$ cat src/rtl/regfile_mp.sv
// Multi-port register file: one write port, RD_PORTS registered read ports, optional zero register,
// and a one-entry-per-cycle clear sweep after reset or on request. Optional macro: REGFILE_BYPASS_EN (write-first reads).
module regfile_mp #(
  parameter int unsigned DATA_W   = 32,
  parameter int unsigned ADDR_W   = 5,
  parameter int unsigned RD_PORTS = 2,
  parameter int unsigned ZERO_REG = 1
) (
  input  logic                         clk,
  input  logic                         rst_n,
  input  logic                         RegWrite,
  input  logic [ADDR_W-1:0]            Write_Reg,
  input  logic [DATA_W-1:0]            Write_Data,
  input  logic                         Read_En,
  input  logic [RD_PORTS*ADDR_W-1:0]   Read_Reg,
  output logic [RD_PORTS*DATA_W-1:0]   ReadData,
  input  logic                         Clear_Req,
  output logic                         Busy,
  output logic                         Clear_Done
);

  localparam int unsigned DEPTH   = 2**ADDR_W;
  localparam bit          ZERO_EN = (ZERO_REG != 0);

  typedef enum logic {
    CLEAR = 1'b0,
    RUN   = 1'b1
  } state_t;

  state_t                       state, state_nx;
  logic [ADDR_W-1:0]            ptr, ptr_nx;
  logic                         busy_nx;
  logic                         done_nx;
  logic                         mem_we;
  logic [ADDR_W-1:0]            mem_wa;
  logic [DATA_W-1:0]            mem_wd;
  logic [RD_PORTS*DATA_W-1:0]   rd_nx;

  logic [DATA_W-1:0]            mem [DEPTH];

  // Next-state, sweep pointer and array write-port selection
  always_comb begin
    state_nx = state;
    ptr_nx   = ptr;
    busy_nx  = Busy;
    done_nx  = 1'b0;
    mem_we   = 1'b0;
    mem_wa   = Write_Reg;
    mem_wd   = Write_Data;
    case (state)
      CLEAR: begin
        mem_we = 1'b1;
        mem_wa = ptr;
        mem_wd = '0;
        ptr_nx = ptr + ADDR_W'(1);
        if (ptr == ADDR_W'(DEPTH - 1)) begin
          state_nx = RUN;
          busy_nx  = 1'b0;
          done_nx  = 1'b1;
        end
      end
      RUN: begin
        if (RegWrite && !(ZERO_EN && (Write_Reg == '0))) begin
          mem_we = 1'b1;
        end
        // Clear request still lets this cycle's write land
        if (Clear_Req) begin
          state_nx = CLEAR;
          ptr_nx   = '0;
          busy_nx  = 1'b1;
        end
      end
      default: begin
        state_nx = CLEAR;
        ptr_nx   = '0;
        busy_nx  = 1'b1;
      end
    endcase
  end

  // Per-port read data selection, loaded into ReadData when Read_En is high
  for (genvar k = 0; k < RD_PORTS; k++) begin : g_rd
    logic [ADDR_W-1:0] ra;
    logic [DATA_W-1:0] word;

    assign ra = Read_Reg[k*ADDR_W +: ADDR_W];

    always_comb begin
      word = mem[ra];
`ifdef REGFILE_BYPASS_EN
      if (RegWrite && (ra == Write_Reg)) begin
        word = Write_Data;
      end
`endif
      if (ZERO_EN && (ra == '0)) begin
        word = '0;
      end
      if (state == CLEAR) begin
        word = '0;
      end
    end

    assign rd_nx[k*DATA_W +: DATA_W] = word;
  end

  // State register and registered outputs
  always_ff @(posedge clk) begin
    if (!rst_n) begin
      state      <= CLEAR;
      ptr        <= '0;
      Busy       <= 1'b1;
      Clear_Done <= 1'b0;
      ReadData   <= '0;
    end else begin
      state      <= state_nx;
      ptr        <= ptr_nx;
      Busy       <= busy_nx;
      Clear_Done <= done_nx;
      if (Read_En) begin
        ReadData <= rd_nx;
      end
    end
  end

  // Storage array carries no reset; the sweep zeroes it
  always_ff @(posedge clk) begin
    if (rst_n && mem_we) begin
      mem[mem_wa] <= mem_wd;
    end
  end

endmodule

$ cat config.mk
export PLATFORM = asap7
export DESIGN_NAME = regfile_mp
export DESIGN_NICKNAME = d
export VERILOG_FILES = /design/src/rtl/regfile_mp.sv
export SDC_FILE = /design/constraint.sdc
export NUM_CORES = 1
export LEC_CHECK = 0
export ABC_AREA = 0
export ABC_CLOCK_PERIOD_IN_PS = 240
export BUFFER_PORTS_ARGS = -buffer_cell BUFx2_ASAP7_75t_R
export CORE_MARGIN = 1
export CORE_UTILIZATION = 57
export CORNER = BC
export DETAILED_ROUTE_END_ITERATION = 8
export GPL_TIMING_DRIVEN = 0
export PLACE_DENSITY = 0.82
export REMOVE_ABC_BUFFERS = 1
export SYNTH_ARGS = -nofsm -noshare
export SYNTH_HDL_FRONTEND = slang
export SYNTH_SLANG_ARGS = --single-unit
$ cat constraint.sdc
# times in ps, capacitances in fF
create_clock -name clk -period 240 [get_ports clk]
set_input_delay 48 -clock clk [delete_from_list [all_inputs] [get_ports clk]]
set_output_delay 48 -clock clk [all_outputs]
set_load 0.5 [all_outputs]
## Word-level counts from Yosys, hierarchy flattened

Memory sizes are Yosys's and may differ from the RTL's.
Cells that the tools add are included.

| storage, ports and cells | value |
|---|---|
| register bits | 72 |
| RAM bits | 1024 |
| memories kept | 1 |

| operators by class | value |
|---|---|
| reductions and logical operators | 8 |
| multiplexer cells | 18 |
| eq/ne operators | 3 |
| add/subtract/negate cells | 1 |
| bitwise logic cells | 2 |

Memories:

| memory | words | bits a word | read ports | clocked after memory_dff | write ports | line | source |
|---|---|---|---|---|---|---|---|
| mem | 32 | 32 | 2 | 0 | 1 | 39 | `logic [DATA_W-1:0] mem [DEPTH];` |

Operators with widths:

| cell | count |
|---|---|
| $mux W32 | 5 |
| $logic_not A5 Y1 | 3 |
| $mux W5 | 2 |
| $pmux W5 S2 | 1 |
| $mux W1 | 7 |
| $pmux W1 S2 | 3 |
| $add A5 B1 Y5 const B | 1 |
| $eq A5 B5 Y1 const B | 1 |
| $ne A2 B2 Y1 const B | 2 |
| $logic_and A1 B1 Y1 | 2 |
| $not A1 Y1 | 2 |
| $reduce_and A2 Y1 | 1 |
| $reduce_or A2 Y1 | 1 |
| $logic_not A1 Y1 | 1 |

## Longest topological paths before layout

Gate-level depths: netlist (run 1).

| depth | value |
|---|---|
| word-level depth | 8 |
| depth in mapped cells | 10 |
| mapped depth without buffers | 6 |

## Least setup slack after synthesis (run 1)

No wires, ideal clock.

| timing | value |
|---|---|
| path kind | input to register |
| start | in rst_n |
| end | mem mem[3][0] |
| setup time | 15.1 ps |
| cell stages on the path | 10 |
| slack | 4.6 ps |
| data arrival time | 220.3 ps |
| cells stage by stage | BUFx2 > OA21x2 > OAI21x1 > AO21x1 > BUFx3 > OR3x1 > BUFx4f > BUFx6f > NAND2x1 > OA21x2 |

| between the ends | value |
|---|---|
| longest elaborated chain between the ends | 3 |

RTL lines:

| item | line | source |
|---|---|---|
| from (decl) | 10 | `input logic rst_n,` |
| $logic_and A1 B1 Y1 | 127 | `if (rst_n && mem_we) begin` |
| $mux W1 | 127 |  |
| $mux W1 (implied by the code) | 128 | `mem[mem_wa] <= mem_wd;` |
| to (decl) | 39 |  |

No other way between the ends.

## Worst setup path after layout (run 1)

| timing | value |
|---|---|
| start | reg state |
| end | mem mem[24][12] |

| between the ends | value |
|---|---|
| longest elaborated chain between the ends | 5 |

RTL lines:

| item | line | source |
|---|---|---|
| from (decl) | 30 | `state_t state, state_nx;` |
| from (signal assigned) | 115 | `state <= state_nx;` |
| $not A1 Y1 | n/a |  |
| $pmux W1 S2 | 50 | `case (state)` |
| $logic_and A1 B1 Y1 | 127 |  |
| $mux W1 | 127 |  |
| $mux W1 (implied by the code) | 128 |  |

Several ways; a longest one is shown, not always the timed one.

==> impl_metrics.csv, run 1 <==
group,metric,value,unit
route,drtIter0Drc,2561,
outcome,violations,"negative setup slack",
die,io_pins,118,
timing,min_period_over_period,1.33,
critical_path,rrSetupSlack,-79,ps
outcome,status,"finished with violations",
finish,final_cells,7779,
critical_path,arrival,394,ps
finish,drive_gt1_frac,0.459,
synthesis,synth_area,890,µm²
critical_path,worstSetupPathType,"reg2reg",
timing,fin_crit,319,ps
timing,setup_viol,1084,
critical_path,start_kind,"flip-flop",
clock_network,cts_buffers,54,
die,dieHeight,41.5,µm
placed_design,gp_congestion,0.553,
clock_network,cts_tree,"done",
worst_hold_path,hold_depth,5,
synthesis,synthCells,7213,
timing,grt_setup_unrepaired,"true",
timing,fin_skew,12.5,ps
power,power_density,18200,nW/µm²
timing,max_slew_margin,0.00280,
critical_path,rr_endpoint,"mem[24][12]",
worst_hold_path,min-delay-start,"Clear_Req",
job,drv_cap,0,
timing,maxSlewViolCount,0,
route,num_vias,81100,
synthesis,avgSynthCellArea,0.123,µm²
route,via_per_inst,10.4,
critical_path,required,315,ps
global_routing,grt_max_degree,108,
route,wl,37200,µm
synthesis,synth-seq-cells,1096,
clock_network,worstSkewPairLatency,90,ps
timing,worstMarginPinSlew,319,ps
timing,finalHoldViolations,0,
clock_network,cts.htree.levels,2,
finish,stdcell_area,1010,µm²
route,drc,0,
route,firstDrtPassIters,8,
critical_path,crit_fanout,32,
critical_path,critPathCaptureType,"flip-flop",
die,die-area,1720,µm²
power,p_leak,0.825,µW
synthesis,async_flop_share,0,
worst_hold_path,hp-class,"in2reg",
clock_network,cts_root_buf,"BUFx8",
die,die_w,41.5,µm
placed_design,dp_cells,7059,
route,wl_per_cell,4.78,µm
global_routing,grt_first_pass_wirelength,42200,µm
timing,max_freq,3140,MHz
synthesis,synth-seq-area-share,0.359,
die,start_util,0.572,
synthesis,synth_cell_types,36,
placed_design,portBuffers,117,
critical_path,r2r_cells,8,
die,core_area,1560,µm²
finish,diodes,0,
power,peakVddDrop,0.0101,V
global_routing,gr-total-overflow,0,
timing,layout_setup_ws,-78.7,ps
die,num_rows,146,
clock_network,clk_pin_slew,18,ps
critical_path,r2r-start,"state",
placed_design,dp_hpwl,13600,µm
worst_hold_path,min_to,"ptr[3]",
synthesis,synthFlopType,"DFFHQNx1",
finish,area_growth,13.8,%
global_routing,track_usage,0.209,
clock_network,clock_path_buffers,3,
clock_network,cts.sinks,1096,
global_routing,grt_pass1_vias,62100,
placed_design,place_area,877,µm²
synthesis,yosys_warnings,1,
finish,nNetsFinal,7422,
route,drtAntennaViolNets,0,
-- registers in the layout, indices dropped and copies added, names as in the netlist --
register,cells
ptr,5
ReadData,64
state,1
Clear_Done,1
Busy,1
mem,1024
-- how the worst max path moves through the flow --
| stage | from | endpoint | slack (ps) |
|---|---|---|---|
| 2_1_floorplan | Read_Reg[6] | ReadData[47] | -294 |
| 3_3_place_gp | Read_Reg[6] | ReadData[58] | -1856 |
| 3_5_place_dp | Read_Reg[7] | ReadData[37] | -321 |
| 4_1_cts | state | mem[1][1] | -29 |
| 5_1_grt | state | mem[24][12] | -71 |
| 6_report | state | mem[24][12] | -79 |
-- synthesized netlist by cell type (all sizes together) (5+ instances only) --
cell,n,area share
AND2,333,0.033
AND3,56,0.0055
AND4,5,0.00057
AO21,440,0.043
AO22,55,0.0081
AO221,18,0.0029
AO32,66,0.0087
AO33,29,0.0048
AOI21,5,0.00066
AOI211,65,0.013
AOI22,44,0.0072
AOI221,7,0.0016
BUF,725,0.069
DFFHQN,1096,0.36
INV,406,0.020
NAND2,1617,0.16
NOR2,135,0.013
OA21,1011,0.12
OA211,643,0.084
OAI21,19,0.0025
OR2,160,0.016
OR3,75,0.0074
OR4,174,0.020
OR5,16,0.0021
-- worst max-delay path, cell delays in order, from the launching register on --
cell      delay (ps)
DFFHQNx2          49
BUFx6f            18
OA21x2            22
OAI21x1           16
BUFx3             17
AO221x2           34
OR2x6             29
NAND2x1           33
OA21x2            20
-- placed cells by master, fill, tap and decap left out, drive strengths merged, types with 21 or more instances in the layout --
cell	instances
AND2	368
AND3	59
AO21	440
AO22	55
AO32	66
AO33	29
AOI211	65
AOI22	44
BUF	846
DFFHQN	1096
INV	414
NAND2	1617
NOR2	138
OA21	1011
OA211	643
OAI21	21
OR2	169
OR3	76
OR4	182
-- metrics by stage --
step | worst slack [ps] | setup TNS, ps | total power, µW | hold WS (ps) | utilization
finish | -78.7 | -37706 | 18400 | 10.8 | 0.650
global placement | -1856 | -428375 | 12700 | 37.0 | 0.545
CTS | -29.5 | -10421 | 17800 | 1.41 | 0.616
detailed placement | -321 | -201451 | 12300 | 36.9 | 0.564
global route | -71.0 | -32741 | 18500 | 4.67 | 0.650
floorplan | -294 | -194282 | 11700 | 36.1 | -
-- layer usage --
layer,global-route usage,wire length (µm)
M2,0.405,7890
M3,0.401,15600
M4,0.105,8470
M5,0.112,4710
M6,0.00566,405
M7,0.0123,129
-- area by class of cell --
cell class / count / area, µm²
sequential: 1096 / 320
clock buffer: 91 / 24.3
timing repair buffer: 755 / 117
timing repair inverter: 7 / 0.773
fill: 6082 / 544
multi-input combinational: 5050 / 519
clock inverter: 8 / 1.25
inverter: 406 / 19.9
tap: 366 / 10.7
-- cell families after synthesis --
group                  Yosys count  share of synthesized area
flip-flops                    1096                      0.359
buffers and inverters         1131                     0.0891
XOR/XNOR                         2                   0.000360
AND/OR/NAND/NOR               2574                      0.257
AO/OA/AOI/OAI                 2410                      0.294
-- repair_timing --
action / in CTS / in global routing
endpoints found under the setup margin: 1092 / 1065
gates resized for setup: 346 / 368
setup buffers: 194 / 223
hold buffers: 2 / 0
cloned: 127 / 87
pin swaps: 95 / 129
hold endpoints to repair: 7 / 0
-- where the power goes --
| part | total, µW | switching (µW) | internal (µW) | leakage (µW) |
|---|---|---|---|---|
| Clock | 5520 | 2630 | 2900 | 0.0248 |
| Combinational | 4090 | 1780 | 2310 | 0.651 |
| Sequential | 8780 | 804 | 7980 | 0.149 |
| Total | 18400 | 5210 | 13200 | 0.825 |
Note: power is estimated with default switching activity, not from simulation.
==> inputs of run 2 (changes only) <==
- ABC_CLOCK_PERIOD_IN_PS: 240 -> default
- CORE_UTILIZATION: 57 -> 50
- PLACE_DENSITY: 0.82 -> 0.74
==> run 2 against run 1 <==
The run ends with max-slew violations, negative setup slack unresolved. Total power decreased by 1.4%. Worst setup slack worse by 140 ps. Utilization is 7.5 points lower. Clock skew shrank 2.4 ps. Non-clock buffer count increased by 1. Register-to-register slack better by 12 ps. Cell count rose by 0.40%. Critical path depth decreased by 2. First-iteration DRC count down 7.5%. Cell area grew 0.16%. Wire length is 2.6% lower. Largest power group unchanged. Highest routed layer unchanged.
==> impl_metrics.csv, run 2 (same netlist as run 1, synthesis figures left out) <==
group,metric,value,unit
route,firstDrtPassIters,5,
finish,layout_common_cells,"NAND2x1 (1372), DFFHQNx1 (1093), OA21x2 (1011)",
clock_network,cts_tree,"done",
clock_network,cts_buffers,56,
timing,finalHoldViolations,0,
placed_design,gp_congestion,0.557,
die,io_pins,118,
clock_network,cts_root_buf,"BUFx8",
route,wl,36200,µm
finish,diodes,0,
timing,setup_viol,1078,
route,drtIter0Drc,2368,
power,pwr-share-seq,0.483,
timing,max_freq,2200,MHz
route,wl_per_cell,4.64,µm
power,combPwrFrac,0.222,
die,start_util,0.505,
clock_network,clock_path_buffers,3,
route,drtAntennaViolNets,0,
route,dr_wl_m4,8360,µm
placed_design,dp_hpwl,14100,µm
power,switching_share,0.282,
die,dieHeight,44.2,µm
route,via_per_inst,10.1,
clock_network,clk_pin_slew,14,ps
finish,top_register,"mem",
critical_path,arrival,539,ps
timing,worstMarginPinSlew,648,ps
timing,fin_skew,10.1,ps
critical_path,worstSetupPathType,"in2reg",
critical_path,crit_fanout,66,
global_routing,grt_pass1_vias,61900,
timing,fin_crit,455,ps
power,p_switching,5110,µW
timing,maxSlewViolCount,90,
finish,area_growth,13.9,%
critical_path,start_kind,"input pin",
global_routing,grt_max_degree,108,
die,die_w,44.2,µm
critical_path,r2r_cells,11,
route,num_vias,79100,
finish,nNetsFinal,7429,
global_routing,grt_first_pass_wirelength,44700,µm
worst_hold_path,hp-class,"in2reg",
power,p_leak,0.834,µW
timing,hold_slack,9.04,ps
finish,top_regs,"mem: 1024 flops, ReadData: 64 flops, ptr: 5 flops",
finish,drive_gt1_frac,0.462,
critical_path,required,323,ps
power,p_total,18100,µW
finish,final_common_cell,"NAND2x1",
global_routing,track_usage,0.198,
placed_design,portBuffers,117,
clock_network,cts.sinks,1096,
clock_network,cts.htree.levels,2,
power,power_density,17900,nW/µm²
route,drc,0,
die,core_area,1760,µm²
die,num_rows,155,
timing,grt_setup_unrepaired,"true",
power,p_clk_frac,0.295,
power,intPower,13000,µW
global_routing,gr-total-overflow,0,
power,peakVddDrop,0.0109,V
job,drv_cap,0,
outcome,status,"finished with violations",
timing,layout_setup_ws,-215,ps
die,die-area,1950,µm²
clock_network,worstSkewPairLatency,89,ps
timing,min_period_over_period,1.90,
route,wl_m2,9060,µm
timing,max_slew_margin,-1.02,
worst_hold_path,hold_depth,4,
finish,largest_reg_flops,1024,
critical_path,critPathCaptureType,"flip-flop",
outcome,violations,"max-slew violations, negative setup slack",
route,wl_m3,15800,µm
placed_design,place_ws,-364,ps
[run 2: cell types whose count changed in the layout (fill, tap and decap cells not counted), sizes merged]
| cell | previous run | this run |
|---|---|---|
| AND2 | 368 | 363 |
| AND3 | 59 | 56 |
| AO21 | 440 | 441 |
| CKINVDC | 7 | 5 |
| INV | 414 | 424 |
| NAND2 | 1617 | 1618 |
| NOR2 | 138 | 137 |
| OR2 | 169 | 176 |
| OR3 | 76 | 77 |
[run 2: power groups by stage]
stage | sequential [µW] | clock [µW] | combinational [µW]
CTS | 8720 | 5240 | 3760
detailed placement | 8920 | 0 | 3440
finish | 8760 | 5340 | 4030
global route | 8790 | 5430 | 4080
floorplan | 8870 | 0 | 2780
global placement | 8910 | 0 | 3780
[run 2: metrics by stage]
stage | util | cells | setup TNS (ps) | area, µm²
finish | 0.575 | 7810 | -40266 | 1010
global route | 0.575 | 7810 | -37840 | 1010
CTS | 0.554 | 7593 | -17706 | 976
detailed placement | 0.499 | 7089 | -215102 | 880
global placement | 0.481 | 6993 | -440586 | 848
floorplan | - | 6488 | -194282 | 828
[run 2: cell type report]
class                   count  area [µm²]
fillers                  7780         749
inverters                 406        20.0
clock buffers              90        23.1
repair buffers            756         118
clock inverters            13        1.14
multi-input cells        5051         519
repair inverters           10        1.08
well taps                 388        11.3
flip-flops and latches   1096         320
[run 2: worst paths after layout]
path / end / startpoint / slack, ps
max: ReadData[14] / Read_Reg[2] / -215
min: ReadData[62] / Read_Reg[9] / 9
max reg2reg: mem[0][15] / state / -67
min reg2reg: mem[0][30] / mem[0][30] / 37
[run 2: repair_timing]
item	in CTS	in global routing
setup buffers	253	178
gates cloned	147	44
hold buffers	4	0
endpoints found under the setup margin	1092	1071
resized for setup	465	294
endpoints found under the hold margin	8	0
pin swaps	94	70
[run 2: per-layer routing]
layer | track usage | part of all wire
M7 | 0.00187 | 0.00099
M6 | 0.000912 | 0.0069
M5 | 0.0837 | 0.074
M4 | 0.111 | 0.23
M3 | 0.376 | 0.44
M2 | 0.404 | 0.25
[run 2: critical path, stage by stage]
cell and delay, ps:
BUFx8 20, OR5x1 91, AND3x2 30, AND3x4 46
OA211x2 53, AO221x1 23
